### config.mk
export PLATFORM = ihp-sg13g2
export DESIGN_NAME = bitbrick_seq_ctrl
export DESIGN_NICKNAME = d
export VERILOG_FILES = /design/src/rtl/bitbrick_pkg.sv /design/src/rtl/bitbrick_plane_slicer.sv /design/src/rtl/bitbrick_seq_ctrl.sv
export SDC_FILE = /design/constraint.sdc
export NUM_CORES = 1
export LEC_CHECK = 0
export BUFFER_PORTS_ARGS = -buffer_cell sg13g2_buf_2
export CORE_UTILIZATION = 55
export CTS_BUF_LIST = sg13g2_buf_8
export CTS_CLUSTER_SIZE = 5
export DETAILED_ROUTE_END_ITERATION = 16
export PLACE_DENSITY = 0.82
export SYNTH_ARGS = -nofsm -noshare
export SYNTH_HDL_FRONTEND = slang
export SYNTH_SLANG_ARGS = --single-unit
### constraint.sdc
create_clock -name i_clk -period 8.53 [get_ports i_clk]
set_input_delay 1.706 -clock i_clk [delete_from_list [all_inputs] [get_ports i_clk]]
set_output_delay 1.706 -clock i_clk [all_outputs]
set_load 0.1 [all_outputs]
### src/rtl/bitbrick_pkg.sv
// -----------------------------------------------------------------------------
// bitbrick_pkg
// Shared definitions for the bit-brick sequencer slice.
//   - Lane/plane geometry: 16 lanes of 8b operands, cut into 2b slices.
//   - prec_e    : operand precision codes. 11 is handled the same as 8b.
//   - state_e   : sequencer FSM states.
//   - sliceCount: number of 2b slices for a precision code (1, 2 or 4).
// -----------------------------------------------------------------------------
package bitbrick_pkg;

    localparam int LANES   = 16;
    localparam int LANE_W  = 8;
    localparam int SLICE_W = 2;
    localparam int VEC_W   = LANES * LANE_W;
    localparam int PLANE_W = LANES * SLICE_W;

    typedef enum logic [1:0] {
        PREC_2B     = 2'b00,
        PREC_4B     = 2'b01,
        PREC_8B     = 2'b10,
        PREC_8B_ALT = 2'b11
    } prec_e;

    typedef enum logic [1:0] {
        ST_IDLE,
        ST_ISSUE,
        ST_DRAIN
    } state_e;

    function automatic logic [2:0] sliceCount(input logic [1:0] prec);
        case (prec_e'(prec))
            PREC_2B: sliceCount = 3'd1;
            PREC_4B: sliceCount = 3'd2;
            default: sliceCount = 3'd4;
        endcase
    endfunction

endpackage

### src/rtl/bitbrick_plane_slicer.sv
// -----------------------------------------------------------------------------
// bitbrick_plane_slicer
// Combinational extraction of one 2b slice plane from a 16-lane 8b vector.
// Ports:
//   i_vec   [127:0] : 16 lanes x 8b, lane n at bits [8n+7:8n]
//   i_k     [1:0]   : slice index, selects bits [2k+1:2k] of every lane
//   o_plane [31:0]  : lane n slice at bits [2n+1:2n]
// -----------------------------------------------------------------------------
module bitbrick_plane_slicer
    import bitbrick_pkg::*;
(
    input  logic [VEC_W-1:0]   i_vec,
    input  logic [1:0]         i_k,
    output logic [PLANE_W-1:0] o_plane
);

    always_comb begin
        o_plane = '0;
        for (int n = 0; n < LANES; n++) begin
            o_plane[n*SLICE_W +: SLICE_W] = i_vec[n*LANE_W + SLICE_W*int'(i_k) +: SLICE_W];
        end
    end

endmodule

### src/rtl/bitbrick_seq_ctrl.sv
// -----------------------------------------------------------------------------
// bitbrick_seq_ctrl
// Sequences a 16-lane dot product through a 2b x 2b bit-brick PE. Each job
// issues one (activation slice i, weight slice j) pair per cycle, i outer and
// j inner, then accumulates the shifted PE sums into a signed result.
//
// Ports:
//   i_clk, i_rst                 : clock, asynchronous active-high reset
//   i_start                      : job request, only looked at in IDLE
//   i_a_prec, i_w_prec           : precision codes (00=2b, 01=4b, 1x=8b)
//   i_a_signed, i_w_signed       : operand signedness
//   i_act_vec, i_wgt_vec         : 16 lanes x 8b operand vectors
//   o_pe_act, o_pe_wgt           : current slice planes to the PE
//   o_pe_a_signed, o_pe_w_signed : slice carries the operand sign bit
//   o_pe_shift                   : 2*(i+j) weight of the current pair
//   i_pe_prod                    : registered PE lane sum (one-cycle latency)
//   o_busy, o_valid, o_result    : job status, done pulse, ACC_W signed result
//
// Configuration macro BITBRICK_SEQ_SKIP_EN: when defined, activation slices
// whose plane is all zero are skipped entirely.
// -----------------------------------------------------------------------------
module bitbrick_seq_ctrl
    import bitbrick_pkg::*;
#(
    parameter int ACC_W = 24
) (
    input  logic                    i_clk,
    input  logic                    i_rst,
    input  logic                    i_start,
    input  logic [1:0]              i_a_prec,
    input  logic [1:0]              i_w_prec,
    input  logic                    i_a_signed,
    input  logic                    i_w_signed,
    input  logic [127:0]            i_act_vec,
    input  logic [127:0]            i_wgt_vec,
    output logic [31:0]             o_pe_act,
    output logic [31:0]             o_pe_wgt,
    output logic                    o_pe_a_signed,
    output logic                    o_pe_w_signed,
    output logic [3:0]              o_pe_shift,
    input  logic signed [8:0]       i_pe_prod,
    output logic                    o_busy,
    output logic                    o_valid,
    output logic signed [ACC_W-1:0] o_result
);

    state_e                  r_state;
    logic [VEC_W-1:0]        r_actVec;
    logic [VEC_W-1:0]        r_wgtVec;
    logic [2:0]              r_pa;
    logic [2:0]              r_pw;
    logic                    r_aSigned;
    logic                    r_wSigned;
    logic [1:0]              r_i;
    logic [1:0]              r_j;
    logic                    r_prodValid;
    logic [3:0]              r_shiftD;
    logic signed [ACC_W-1:0] r_acc;
    logic signed [ACC_W-1:0] r_result;
    logic                    r_busy;
    logic                    r_valid;

    logic                    w_issue;
    logic [PLANE_W-1:0]      w_actPlane;
    logic [PLANE_W-1:0]      w_wgtPlane;
    logic [3:0]              w_shift;
    logic                    w_iLast;
    logic                    w_jLast;
    logic [1:0]              w_iNext;
    logic [1:0]              w_iFirst;
    logic                    w_startEmpty;
    logic signed [ACC_W-1:0] w_prodExt;
    logic signed [ACC_W-1:0] w_term;
    logic signed [ACC_W-1:0] w_accNext;

    bitbrick_plane_slicer u_actSlicer (
        .i_vec   (r_actVec),
        .i_k     (r_i),
        .o_plane (w_actPlane)
    );

    bitbrick_plane_slicer u_wgtSlicer (
        .i_vec   (r_wgtVec),
        .i_k     (r_j),
        .o_plane (w_wgtPlane)
    );

`ifdef BITBRICK_SEQ_SKIP_EN
    logic [3:0] r_actNz;
    logic [3:0] w_startNz;
    logic [2:0] w_firstIdx;
    logic [2:0] w_nextIdx;

    // Lowest set bit of mask at or above 'from'; 4 means none left.
    function automatic logic [2:0] firstSetFrom(input logic [3:0] mask, input logic [2:0] from);
        logic [2:0] idx;
        idx = 3'd4;
        for (int b = 3; b >= 0; b--) begin
            if (mask[b] && (3'(b) >= from)) idx = 3'(b);
        end
        return idx;
    endfunction

    // Nonzero map of the activation planes that belong to this precision.
    for (genvar k = 0; k < 4; k++) begin : g_nz
        logic [PLANE_W-1:0] w_plane;
        bitbrick_plane_slicer u_nzSlicer (
            .i_vec   (i_act_vec),
            .i_k     (2'(k)),
            .o_plane (w_plane)
        );
        assign w_startNz[k] = (|w_plane) && (3'(k) < sliceCount(i_a_prec));
    end

    assign w_firstIdx   = firstSetFrom(w_startNz, 3'd0);
    assign w_nextIdx    = firstSetFrom(r_actNz, {1'b0, r_i} + 3'd1);
    assign w_iFirst     = w_firstIdx[1:0];
    assign w_iNext      = w_nextIdx[1:0];
    assign w_iLast      = w_nextIdx[2];
    assign w_startEmpty = w_firstIdx[2];
`else
    assign w_iFirst     = 2'd0;
    assign w_iNext      = r_i + 2'd1;
    assign w_iLast      = ({1'b0, r_i} == r_pa - 3'd1);
    assign w_startEmpty = 1'b0;
`endif

    assign w_issue = (r_state == ST_ISSUE);
    assign w_jLast = ({1'b0, r_j} == r_pw - 3'd1);
    assign w_shift = {({1'b0, r_i} + {1'b0, r_j}), 1'b0};

    // The PE only sees a pair while ISSUE; everything reads as zero otherwise.
    assign o_pe_act      = w_issue ? w_actPlane : '0;
    assign o_pe_wgt      = w_issue ? w_wgtPlane : '0;
    assign o_pe_shift    = w_issue ? w_shift : 4'd0;
    assign o_pe_a_signed = w_issue && r_aSigned && ({1'b0, r_i} == r_pa - 3'd1);
    assign o_pe_w_signed = w_issue && r_wSigned && w_jLast;

    // i_pe_prod belongs to the pair issued last cycle, so it is weighted with
    // the shift captured one cycle ago and gated by the matching valid flag.
    assign w_prodExt = {{(ACC_W-9){i_pe_prod[8]}}, i_pe_prod};
    assign w_term    = r_prodValid ? (w_prodExt << r_shiftD) : '0;
    assign w_accNext = r_acc + w_term;

    assign o_busy   = r_busy;
    assign o_valid  = r_valid;
    assign o_result = r_result;

    // Sequencer FSM. The final product arrives during DRAIN and is folded
    // straight into o_result, giving a done pulse N+1 cycles after start.
    always_ff @(posedge i_clk or posedge i_rst) begin
        if (i_rst) begin
            r_state     <= ST_IDLE;
            r_actVec    <= '0;
            r_wgtVec    <= '0;
            r_pa        <= 3'd1;
            r_pw        <= 3'd1;
            r_aSigned   <= 1'b0;
            r_wSigned   <= 1'b0;
            r_i         <= 2'd0;
            r_j         <= 2'd0;
            r_prodValid <= 1'b0;
            r_shiftD    <= 4'd0;
            r_acc       <= '0;
            r_result    <= '0;
            r_busy      <= 1'b0;
            r_valid     <= 1'b0;
`ifdef BITBRICK_SEQ_SKIP_EN
            r_actNz     <= 4'd0;
`endif
        end else begin
            r_valid     <= 1'b0;
            r_prodValid <= w_issue;
            r_shiftD    <= o_pe_shift;
            r_acc       <= w_accNext;
            case (r_state)
                ST_IDLE: begin
                    if (i_start) begin
                        r_actVec  <= i_act_vec;
                        r_wgtVec  <= i_wgt_vec;
                        r_pa      <= sliceCount(i_a_prec);
                        r_pw      <= sliceCount(i_w_prec);
                        r_aSigned <= i_a_signed;
                        r_wSigned <= i_w_signed;
                        r_i       <= w_iFirst;
                        r_j       <= 2'd0;
                        r_acc     <= '0;
                        r_busy    <= 1'b1;
                        r_state   <= w_startEmpty ? ST_DRAIN : ST_ISSUE;
`ifdef BITBRICK_SEQ_SKIP_EN
                        r_actNz   <= w_startNz;
`endif
                    end
                end
                ST_ISSUE: begin
                    if (w_jLast) begin
                        r_j <= 2'd0;
                        if (w_iLast) begin
                            r_state <= ST_DRAIN;
                        end else begin
                            r_i <= w_iNext;
                        end
                    end else begin
                        r_j <= r_j + 2'd1;
                    end
                end
                ST_DRAIN: begin
                    r_result <= w_accNext;
                    r_valid  <= 1'b1;
                    r_busy   <= 1'b0;
                    r_state  <= ST_IDLE;
                end
                default: r_state <= ST_IDLE;
            endcase
        end
    end

endmodule

==> summary.txt, run 1 <==
Drt
  • Routed vias/inst: 6.43
  • DRT iter0 DRCs: about 570
  • DRC: 0
  • Final wirelength: 60500 microns
  • Via count: 11500
  • Detail Route Antenna Nets: 0
  • WL per Instance: 33.8 microns
  • DRT Pass-1 Iters: 5

GRT
  • Vias in the first global route: 12200
  • First-pass GRT wire length: a little over 90000 microns
  • Antenna violations before repair: 0
  • Total overflow reported by the global router: 0
  • GRT Total Usage: 11.0%
  • Largest net degree at the start of global routing: 17

Floorplan
  • Full die area: about 0.070 sq mm
  • Core ar.: between 0.05 and 0.06 sq mm
  • Starting density of the core: around 56%
  • Die Wd: ~270 microns
  • Die height: 265 microns
  • Tapcells: 0
  • Num rows: 60
  • Io pins: 370

Setup path
  • Reg2Reg Launch Point: r_shiftD[1]
  • Crit path kind: input pin to flip-flop
  • CP bufs+invs: 2
  • Worst R2R End: r_acc[23]
  • R2R depth: 13
  • Worst path slowest cell: a22oi_1
  • CP endpoint kind: flip-flop
  • R2r setup slk: 5570 ps
  • Startpoint types: input pin
  • Crit path from: i_pe_prod[8]
  • Arrival @ worst endpoint: roughly 4200 ps
  • CP Cell Sequence: buf_2, buf_1, nor2b_2, nor2_1, a221oi_1, xnor2_1, or4_1, nor4_2, a22oi_1, a221oi_1, o21ai_1, nand3_1, mux2_1, mux2_1
  • CP max FO: 8
  • Worst endpoint required time: 8740 ps
  • Max incr delay on CP: 290 ps
  • Delay-heaviest family, CP: compound AO/OA/AOI/OAI gates

Finish
  • Synth-to-Final Area Change: 19.4%
  • Post-Layout Cell Count: 1790
  • FF+latch area: 0.0159 sq mm
  • Footprint of the multi-input gates: 0.0121 sq mm
  • Ant diodes: 0
  • Layout cell share with drive strength beyond 1: 27.0%
  • Nets: 2050
  • Filler cell count: roughly 2300

Synth
  • Synthesized instance count: approximately 1300
  • Top cells by count, synth: dfrbpq_1 (324), mux2_1 (270), and2_1 (79)
  • Sequential area share after synthesis: a little over half
  • Register bit count reported by yosys: 324
  • Mapped Avg Cell Area: 22.9 sq um
  • Synth top area share: 54.3%
  • Netlist Area Pre-Place: about 0.03 sq mm
  • Top-count cell post-synth: dfrbpq_1
  • Top post-synthesis cells by area: dfrbpq_1 (54%), mux2_1 (17%), mux4_1 (8.7%)
  • Top_reg_cell synth: dfrbpq_1
  • Cell type with the largest total area after synthesis: dfrbpq_1
  • Synth unique cells: 40
  • Syn Nets: 1549
  • Synth Warn #: 1

Clock network
  • Worst-path clk slew: 30 ps
  • TritonCTS Sinks: 324
  • Post-CTS setup buffers: 0
  • TritonCTS clock tree: built
  • CTS root buf: buf_8
  • Cts repair resizes: 0
  • CTS Buf Count: 82
  • Clock buffer depth: 3
  • Worst skew pair latency: about 340 ps
  • Hold_buf cts: 0
  • H-tree depth: 4

STA
  • Final setup viols: 0
  • Max Clk Rate: ~250 MHz
  • Final worst-path cycle share: 46.4%
  • Hold Vio Cnt, Final: 0
  • Worst-Margin Slew: 466 ps
  • Max-fanout violation count: 1
  • Fin Setup TNS: 0 ps
  • RSZ-0062 raised after global routing: false
  • Layout Skew: 14.9 ps
  • Max Slew Vio Count: 0
  • Worst slew margin: 81.4%
  • Tmin final: 3960 ps

Status
  • Status: complete, but fails checks
  • Violated checks: fanout limit

Placed design
  • Buffers on Ports: 368
  • Post-DP HPWL: 48000 microns
  • DP Cell Count: 1692
  • GPL Wtd Cong: 0.596

Worst hold path
  • WHS Endpoint: o_result[7]
  • Hold path startpoint: o_result[7]
  • Worst hold path class: flip-flop to flip-flop
  • Hold path cells: 2

Flow run
  • Max Cap Violations: 0

Pwr
  • Worst VDD drop: between 2000 and 2500 uV
  • Leak: 1.34 uW
  • P per Cell Area: between 100 and 150 mW/mm^2
[placed cells by master, fill, tap and decap left out, types with 2 or more instances in the layout]
master,synthesis,final
a22oi_1,8,8
or3_1,2,2
nor4_1,2,2
mux4_1,67,67
nand2b_1,12,12
dfrbpq_1,324,324
nor3_1,15,15
o21ai_1,71,71
a21o_1,7,7
xor2_1,9,9
mux2_2,7,7
and2_1,79,79
buf_1,75,148
mux2_1,270,270
and3_1,6,6
a221oi_1,6,6
a21oi_1,28,28
buf_8,7,97
inv_1,29,30
nand2_1,65,65
nor2b_2,3,3
nand4_1,13,13
or2_2,2,2
or2_1,6,6
nor2_1,69,69
xnor2_1,38,38
buf_2,2,368
nand3_1,18,18
or4_1,3,3
nor2b_1,9,9
[layer usage]
metal,track usage (%),wire (microns),vias up
Metal4,0.269,1890,2
Metal5,0,0,-
Metal2,28.0,33000,5377
Metal1,-,-,5867
Metal3,16.8,25600,268
[registers in the layout (all words and copies together), names as in the netlist, 2 cells and up]
name	flops
r_i	2
r_pw	3
r_pa	3
r_j	2
r_actVec	128
r_wgtVec	128
r_acc	24
r_shiftD	3
r_state	2
o_result	24
[layout make-up]
cell class              count  area share (%)
repair buffers            516            12.7
multi-input cells         821            34.8
flip-flops and latches    324            45.5
tie cells                   1          0.0208
clock inverters             1          0.0156
inverters                  30           0.484
clock buffers              97            6.56
[worst min-delay path: cells and delay by family (launching register included)]
family	cells	cell delay (ps)
simple gates	1	40
flops	1	170
compound gates	1	40
[where the power goes]
part           switching (uW)  internal (uW)
Clock                     451            830
Sequential               42.0           2120
Combinational             195            158
[how the worst max path moves through the flow]
stage	endpoint	slack [ps]	cells after the start
floorplan	o_busy	1160	1
detailed placement	r_acc[23]	4310	14
finish	r_acc[23]	4570	14
global placement	r_acc[23]	4410	14
CTS	o_pe_wgt[18]	4540	6
global route	o_pe_wgt[26]	4430	6
[logic make-up after synthesis]
family,after synthesis,share of synthesized area (%)
XOR/XNOR,47,2.34
multiplexers,344,26.0
AND/OR/NAND/NOR,309,9.16
flip-flops,324,54.3
AO/OA/AOI/OAI,121,4.02
buffers and inverters,129,4.13
other,1,0.0248
[through the flow]
stage	util, %	setup WS, ps	hold WS [ps]	power [uW]	area (sq um)
2_1_floorplan	-	1160	286	2470	29200
3_3_place_gp	62.5	4410	271	2520	32600
3_5_place_dp	62.5	4310	276	2530	32600
4_1_cts	66.9	4540	284	3800	34900
5_1_grt	66.9	4430	292	3910	34900
6_report	66.9	4570	281	3800	34900
Note: power is estimated with default switching activity, not from simulation.
==> inputs of run 2 (changes only) <==
--- a/config.mk
+++ b/config.mk
@@ -5,6 +5,7 @@
 export SDC_FILE = /design/constraint.sdc
 export NUM_CORES = 1
 export LEC_CHECK = 0
+export ABC_AREA = 1
 export BUFFER_PORTS_ARGS = -buffer_cell sg13g2_buf_2
 export CORE_UTILIZATION = 55
 export CTS_BUF_LIST = sg13g2_buf_8
==> constraint.sdc (replaced) <==
create_clock -name i_clk -period 3.7 [get_ports i_clk]
set_input_delay 0.74 -clock i_clk [delete_from_list [all_inputs] [get_ports i_clk]]
set_output_delay 0.74 -clock i_clk [all_outputs]
set_load 0.1 [all_outputs]
==> summary.txt, run 2 <==
Clock network
  • Worst-path clk slew: 30 ps (about the same)
  • CTS root buf: buf_8
  • Clock buffer depth: 3 (unchanged)
  • Post-CTS setup buffers: 0 (unchanged)
  • Hold_buf cts: 0 (unchanged)
  • Worst skew pair latency: 340 ps (about the same)
  • CTS Buf Count: 82 (unchanged)
  • Cts repair resizes: 0 (unchanged)
  • TritonCTS clock tree: built
  • TritonCTS Sinks: 324 (unchanged)
  • H-tree depth: 4 (unchanged)

Drt
  • Routed vias/inst: 6.12 (-4.9%)
  • DRT iter0 DRCs: 845 (+48%)
  • Detail Route Antenna Nets: 0 (unchanged)
  • DRC: 0 (unchanged)
  • Via count: 13400 (+17%)
  • Final wirelength: 64600 microns (+6.8%)
  • WL per Instance: 29.4 microns (-13%)
  • DRT Pass-1 Iters: 4 (-1)

GRT
  • Vias in the first global route: 13700 (+12%)
  • Antenna violations before repair: 0 (unchanged)
  • First-pass GRT wire length: 97300 microns (+7.6%)
  • GRT Total Usage: 12.1% (+1.1 points)
  • Total overflow reported by the global router: 0 (unchanged)
  • Largest net degree at the start of global routing: 17 (unchanged)

Placed design
  • Buffers on Ports: 368 (unchanged)
  • GPL Wtd Cong: 0.603 (+1.2%)
  • Post-Place Cell Area: 0.0324 sq mm (-0.56%)
  • DP Cell Count: 2098 (+24%)
  • Post-DP HPWL: 51100 microns (+6.3%)

Setup path
  • Worst endpoint required time: 2960 ps (-5780 ps)
  • Startpoint types: flip-flop
  • Crit path kind: flip-flop to output port
  • Most used cell, CP: buf_1
  • Worst path slowest cell: buf_1
  • Max incr delay on CP: 210 ps (-80 ps)
  • CP max FO: 8 (unchanged)
  • CP endpoint kind: output port
  • Delay-heaviest family, CP: buffers and inverters
  • Arrival @ worst endpoint: 2150 ps (-2010 ps)
  • CP bufs+invs: 7 (+5)
  • CP Cell Sequence: buf_1, buf_1, buf_1, buf_1, buf_1, buf_1, a21oi_1, o21ai_1, a21oi_1, buf_2

STA
  • Final worst-path cycle share: 78.0%
  • Worst-Margin Slew: 513 ps (+47.0 ps)
  • Hold Vio Cnt, Final: 0 (unchanged)
  • Tmin final: between 2000 and 3000 ps
  • Fin Setup TNS: 0 ps (unchanged)
  • Final setup viols: 0 (unchanged)
  • Worst slew margin: 79.5% (-1.9 points)
  • Max Clk Rate: ~350 MHz
  • Max Slew Vio Count: 0 (unchanged)
  • Layout Skew: 15.7 ps (+0.797 ps)
  • RSZ-0062 raised after global routing: false
  • Max-fanout violation count: 1 (unchanged)

Pwr
  • P per Cell Area: 237 mW/mm^2 (+120%)
  • Worst VDD drop: 5700 uV (+150%)
  • Total chip power: 8240 uW (+120%)
  • Leak: 1.24 uW (-7.9%)

Floorplan
  • Tapcells: 0 (unchanged)
  • Io pins: 370 (unchanged)
  • Starting density of the core: 56.1% (+0.096 points)
  • Core ar.: 0.0505 sq mm (-3.1%)
  • Full die area: 0.0687 sq mm (-2.6%)
  • Die Wd: 262 microns (-1.3%)
  • Die height: 262 microns (-1.3%)
  • Num rows: 59 (-1.7%)

Synth
  • Top-count cell post-synth: dfrbpq_1
  • Synth unique cells: 27 (-33%)
  • Netlist Area Pre-Place: 0.0284 sq mm (-2.9%)
  • Mapped Avg Cell Area: 17.4 sq um (-24%)
  • Top_reg_cell synth: dfrbpq_1
  • Top cells by count, synth: dfrbpq_1 (324), o21ai_1 (214), a21oi_1 (208)
  • Sequential area share after synthesis: 56.0% (+1.6 points)
  • Synth top area share: 56.0% (+1.6 points)
  • Synthesized instance count: 1630 (+28%)
  • Top post-synthesis cells by area: dfrbpq_1 (56%), mux2_1 (11%), o21ai_1 (6.8%)
  • Syn Nets: 1904 (+23%)
  • Synth Warn #: 1 (unchanged)
  • Cell type with the largest total area after synthesis: dfrbpq_1
  • Register bit count reported by yosys: 324 (unchanged)

Worst hold path
  • Worst hold path class: flip-flop to flip-flop

Finish
  • Post-Layout Cell Count: 2196 (+23%)
  • Layout cell share with drive strength beyond 1: 22.4% (-4.6 points)
  • Largest registers: r_actVec x128, r_wgtVec x128
  • Most common cell after layout, fill and taps aside: buf_2
  • Most frequent cells in the layout: buf_2 (372), dfrbpq_1 (324), o21ai_1 (214), a21oi_1 (208), buf_1 (201)
  • Post-Layout Inst Area: 0.0347 sq mm (-0.52%)
  • Nets: 2456 (+20%)
  • Ant diodes: 0 (unchanged)
  • Synth-to-Final Area Change: 22.4%

Status
  • Violated checks: fanout limit
  • Status: complete, but fails checks

Flow run
  • Max Cap Violations: 0 (unchanged)
## run 2: changes by cell type after synthesis, sizes merged, moves of 13 or more
| cell | previous run | this run |
|---|---|---|
| and2 | 80 | 5 |
| nand2b | 12 | 88 |
| a21oi | 28 | 208 |
| o21ai | 71 | 214 |
| nand3 | 18 | 59 |
| nand2 | 65 | 190 |
| mux4 | 67 | 0 |
| xnor2 | 38 | 20 |
| nand4 | 13 | 0 |
| inv | 30 | 140 |
| mux2 | 277 | 168 |
## run 2: cell families (layout without fill, tap and decap cells)
| logic type | after synthesis | after routing | share of synthesized area, % |
|---|---|---|---|
| simple gates | 438 | 438 | 12.7 |
| other cells | 1 | 1 | 0.0256 |
| xor+xnor | 27 | 27 | 1.38 |
| compound gates | 427 | 427 | 13.7 |
| buf+inv | 245 | 811 | 5.48 |
| flops | 324 | 324 | 56.0 |
| mux | 168 | 168 | 10.8 |
## run 2: final timing paths
check / from / to / slack [ps] / depth (start not counted)
setup / recovery: r_i[0] / o_pe_act[7] / 810 / 10
hold / removal: r_wgtVec[108] / r_wgtVec[108] / 300 / 2
setup reg to reg: r_prodValid / o_result[22] / 870 / 28
hold reg to reg: r_wgtVec[108] / r_wgtVec[108] / 300 / 2
max in group asynchronous: i_rst / r_wgtVec[77] / 2050 / 6
min in group asynchronous: i_rst / r_wgtVec[24] / 830 / 3
## run 2: worst min-delay path, stage by stage, from the launching register on
cell,delay [ps]
dfrbpq_1,160
inv_1,40
o21ai_1,60
## run 2: area by class of cell
| cell class | count | area [sq um] |
|---|---|---|
| repair buffers | 573 | 4830 |
| clock buffers | 97 | 2290 |
| tie cells | 1 | 7.26 |
| clock inverters | 1 | 5.44 |
| inverters | 140 | 773 |
| multi-input cells | 1060 | 10900 |
| fillers | 2306 | 15800 |
| flip-flops and latches | 324 | 15900 |
## run 2: power by group
group / internal, uW / switching [uW]
combinational: 245 / 320
clock: 1910 / 1040
sequential: 4680 / 36.4
total: 6840 / 1400
## run 2: metal layers
metal | GRT usage [%] | vias to the layer above | wire (microns)
Metal2 | 29.5 | 6263 | 32900
Metal3 | 19.5 | 343 | 29400
Metal1 | - | 6826 | -
Metal5 | 0 | - | 21
Metal4 | 0.308 | 2 | 2330
## run 2: metrics by stage
stage,hold slack (ps),setup WS [ps],utilization (%)
floorplan,279,988,-
global placement,292,710,64.1
detailed placement,292,613,64.1
CTS,302,796,68.7
global route,314,599,68.7
finish,301,815,68.7
==> inputs of run 3 (changes only) <==
--- a/config.mk
+++ b/config.mk
@@ -7,11 +7,11 @@
 export LEC_CHECK = 0
 export ABC_AREA = 1
 export BUFFER_PORTS_ARGS = -buffer_cell sg13g2_buf_2
-export CORE_UTILIZATION = 55
+export CORE_UTILIZATION = 51
 export CTS_BUF_LIST = sg13g2_buf_8
 export CTS_CLUSTER_SIZE = 5
 export DETAILED_ROUTE_END_ITERATION = 16
-export PLACE_DENSITY = 0.82
+export PLACE_DENSITY = 0.8
 export SYNTH_ARGS = -nofsm -noshare
 export SYNTH_HDL_FRONTEND = slang
 export SYNTH_SLANG_ARGS = --single-unit
==> constraint.sdc (replaced) <==
create_clock -name i_clk -period 2.4 [get_ports i_clk]
set_input_delay 0.48 -clock i_clk [delete_from_list [all_inputs] [get_ports i_clk]]
set_output_delay 0.48 -clock i_clk [all_outputs]
set_load 0.1 [all_outputs]
==> summary.txt, run 3 (synthesized netlist as in run 2, its figures left out) <==
STA
  • Worst hold slack: 299 ps (-2.04 ps)
  • Worst-Margin Slew: 460 ps (-53.7 ps)
  • Layout Skew: 10.4 ps (-5.31 ps)
  • Max Slew Vio Count: 0 (unchanged)
  • Hold Vio Cnt, Final: 0 (unchanged)
  • Worst slew margin: 81.7% (+2.1 points)
  • Tmin final: 2360 ps
  • Final worst-path cycle share: 98.4%
  • Final setup viols: 0 (unchanged)
  • Max-fanout violation count: 1 (unchanged)
  • Max Clk Rate: about 420 MHz
  • RSZ-0062 raised after global routing: true

Drt
  • Routed vias/inst: 6.05 (-1.1%)
  • Detail Route Antenna Nets: 0 (unchanged)
  • WL per Instance: 29.2 microns (-0.79%)
  • Metal3 layer wire length in the routed design: 29900 microns (+1.7%)
  • Wl on Metal2: 34000 microns (+3.4%)
  • DRT Pass-1 Iters: 5 (+1)
  • DRC: 0 (unchanged)
  • Via count: 13700 (+2.2%)
  • DRT iter0 DRCs: 868 (+2.7%)
  • Final wirelength: 66300 microns (+2.6%)
  • Metal4 wire len: 2350 microns (+0.82%)

Pwr
  • Psw: 2220 uW (+59%)
  • Leak: 1.48 uW (+19%)
  • Power share of the combinational group: 7.5% (+0.6 points)
  • Clock Power Share: 35.8% (about the same)
  • Switching Share: 17.3% (+0.34 points)
  • P per Cell Area: 355 mW/mm^2 (+50%)
  • Cell Int Power: 10600 uW (+55%)
  • Total chip power: 12800 uW (+56%)
  • Seq pwr share: 56.7% (-0.6 points)
  • Worst VDD drop: 5970 uV (+4.9%)

Clock network
  • CTS root buf: buf_8
  • H-tree depth: 4 (unchanged)
  • Clock buffer depth: 3 (unchanged)
  • Worst skew pair latency: 330 ps (about the same)
  • Worst-path clk slew: 30 ps (about the same)
  • CTS Buf Count: 82 (unchanged)
  • Hold_buf cts: 0 (unchanged)
  • TritonCTS clock tree: built
  • TritonCTS Sinks: 324 (unchanged)

Finish
  • Layout Utilization: 65.4% (-3.2 points)
  • Most common cell after layout, fill and taps aside: buf_2
  • Ant diodes: 0 (unchanged)
  • Synth-to-Final Area Change: 27.2%
  • Most frequent cells in the layout: buf_2 (365), dfrbpq_1 (322), buf_1 (255), o21ai_1 (214), a21oi_1 (206)
  • Largest registers: r_actVec x128, r_wgtVec x128
  • Nets: 2530 (+3.0%)
  • Filler cell count: 2549 (+11%)
  • Layout cell share with drive strength beyond 1: 23.1% (+0.77 points)
  • Post-Layout Inst Area: 0.0361 sq mm (+3.9%)
  • Post-Layout Cell Count: 2270 (+3.4%)

Floorplan
  • Io pins: 370 (unchanged)
  • Starting density of the core: 51.4% (-4.7 points)
  • Die height: 271 microns (+3.3%)
  • Core ar.: 0.0551 sq mm (+9.1%)
  • Num rows: 62 (+5.1%)
  • Full die area: 0.0733 sq mm (+6.8%)
  • Die Wd: 271 microns (+3.3%)
  • Tapcells: 0 (unchanged)

Setup path
  • Crit path kind: input pin to flip-flop
  • CP endpoint kind: flip-flop
  • Arrival @ worst endpoint: 2570 ps (+420 ps)
  • CP max FO: 3 (-5)
  • R2r setup slk: 40 ps (-830 ps)
  • Worst endpoint required time: 2610 ps (-350 ps)
  • Startpoint types: input pin

Status
  • Status: complete, but fails checks
  • Violated checks: fanout limit

Placed design
  • Post-DP HPWL: 52800 microns (+3.3%)
  • Buffers on Ports: 368 (unchanged)
  • Post-Place Cell Area: 0.0336 sq mm (+3.7%)
  • DP Cell Count: 2154 (+2.7%)
  • GPL Wtd Cong: 0.614 (+1.7%)

GRT
  • Antenna violations before repair: 0 (unchanged)
  • Total overflow reported by the global router: 0 (unchanged)
  • Largest net degree at the start of global routing: 17 (unchanged)
  • First-pass GRT wire length: 99500 microns (+2.2%)
  • Vias in the first global route: 14100 (+3.1%)
  • GRT Total Usage: 11.6% (-0.51 points)

Worst hold path
  • Worst hold path class: flip-flop to flip-flop

Flow run
  • Max Cap Violations: 0 (unchanged)
[run 3: cell count changes in the layout (fill, tap and decap cells not counted), sizes merged]
cell | before | now
buf | 670 | 744
[run 3: metal layers]
metal / vias up / track usage, % / share of wire (%)
Metal4: 2 / 0.147 / 3.5
Metal3: 394 / 18.8 / 45
Metal1: 6964 / - / -
Metal2: 6370 / 28.2 / 51
Metal5: - / 0 / 0.039
[run 3: stage by stage]
stage / setup slack (ps) / TNS [ps]
2_1_floorplan: -31.3 / -130
3_3_place_gp: -177 / -1300
3_5_place_dp: -238 / -2070
4_1_cts: 18.6 / 0
5_1_grt: -140 / -1190
6_report: 37.6 / 0
[run 3: worst paths after layout]
path,depth (start not counted),start,to
worst max-delay path,28,i_pe_prod[0],o_result[21]
worst min-delay path,2,r_wgtVec[85],r_wgtVec[85]
worst max register to register,28,r_shiftD[1],o_result[21]
worst min register to register,2,r_wgtVec[85],r_wgtVec[85]
max in group asynchronous,5,i_rst,r_wgtVec[35]
min in group asynchronous,2,i_rst,r_wgtVec[121]
[run 3: final cells by class]
type	instances	area, sq um	share of cell area (%)
flip-flops and latches	324	15900	44.0
inverters	140	786	2.18
tie cells	1	7.26	0.0201
repair buffers	647	6140	17.0
clock inverters	1	5.44	0.0151
clock buffers	97	2290	6.34
multi-input cells	1060	11000	30.4
[run 3: worst max-delay path, cell delays in order]
cell and delay, ps:
buf_2 100, inv_8 30, nor3_2 80, nand3_1 120, o21ai_1 170, nand2_2 70
nand2_2 40, nand2_2 50, nand2_2 40, nand2_2 40, nand3_1 50, nand3_1 110
nand2_2 70, nand2_2 50, nand2_2 40, nand2_2 50, nand2_2 40, nand3_1 80
nand2_2 50, nand2_2 50, nand3_1 50, nand3_1 150, nand2_2 60, nand3_1 110
buf_2 110, a21oi_2 60, xnor2_1 110, a21oi_1 80
[run 3: timing repair]
action,in CTS,in global routing
setup endpoints to repair,2,24
setup buffers,0,18
pin swaps,0,8
resized for setup,1,17
endpoints found under the hold margin,0,0
[run 3: power by group through the flow]
stage	Clock, uW	Sequential, uW	Combinational [uW]
finish	4580	7270	964
global route	4830	7280	1070
CTS	4590	7270	931
detailed placement	0	7320	924
global placement	0	7320	886
floorplan	0	7320	561
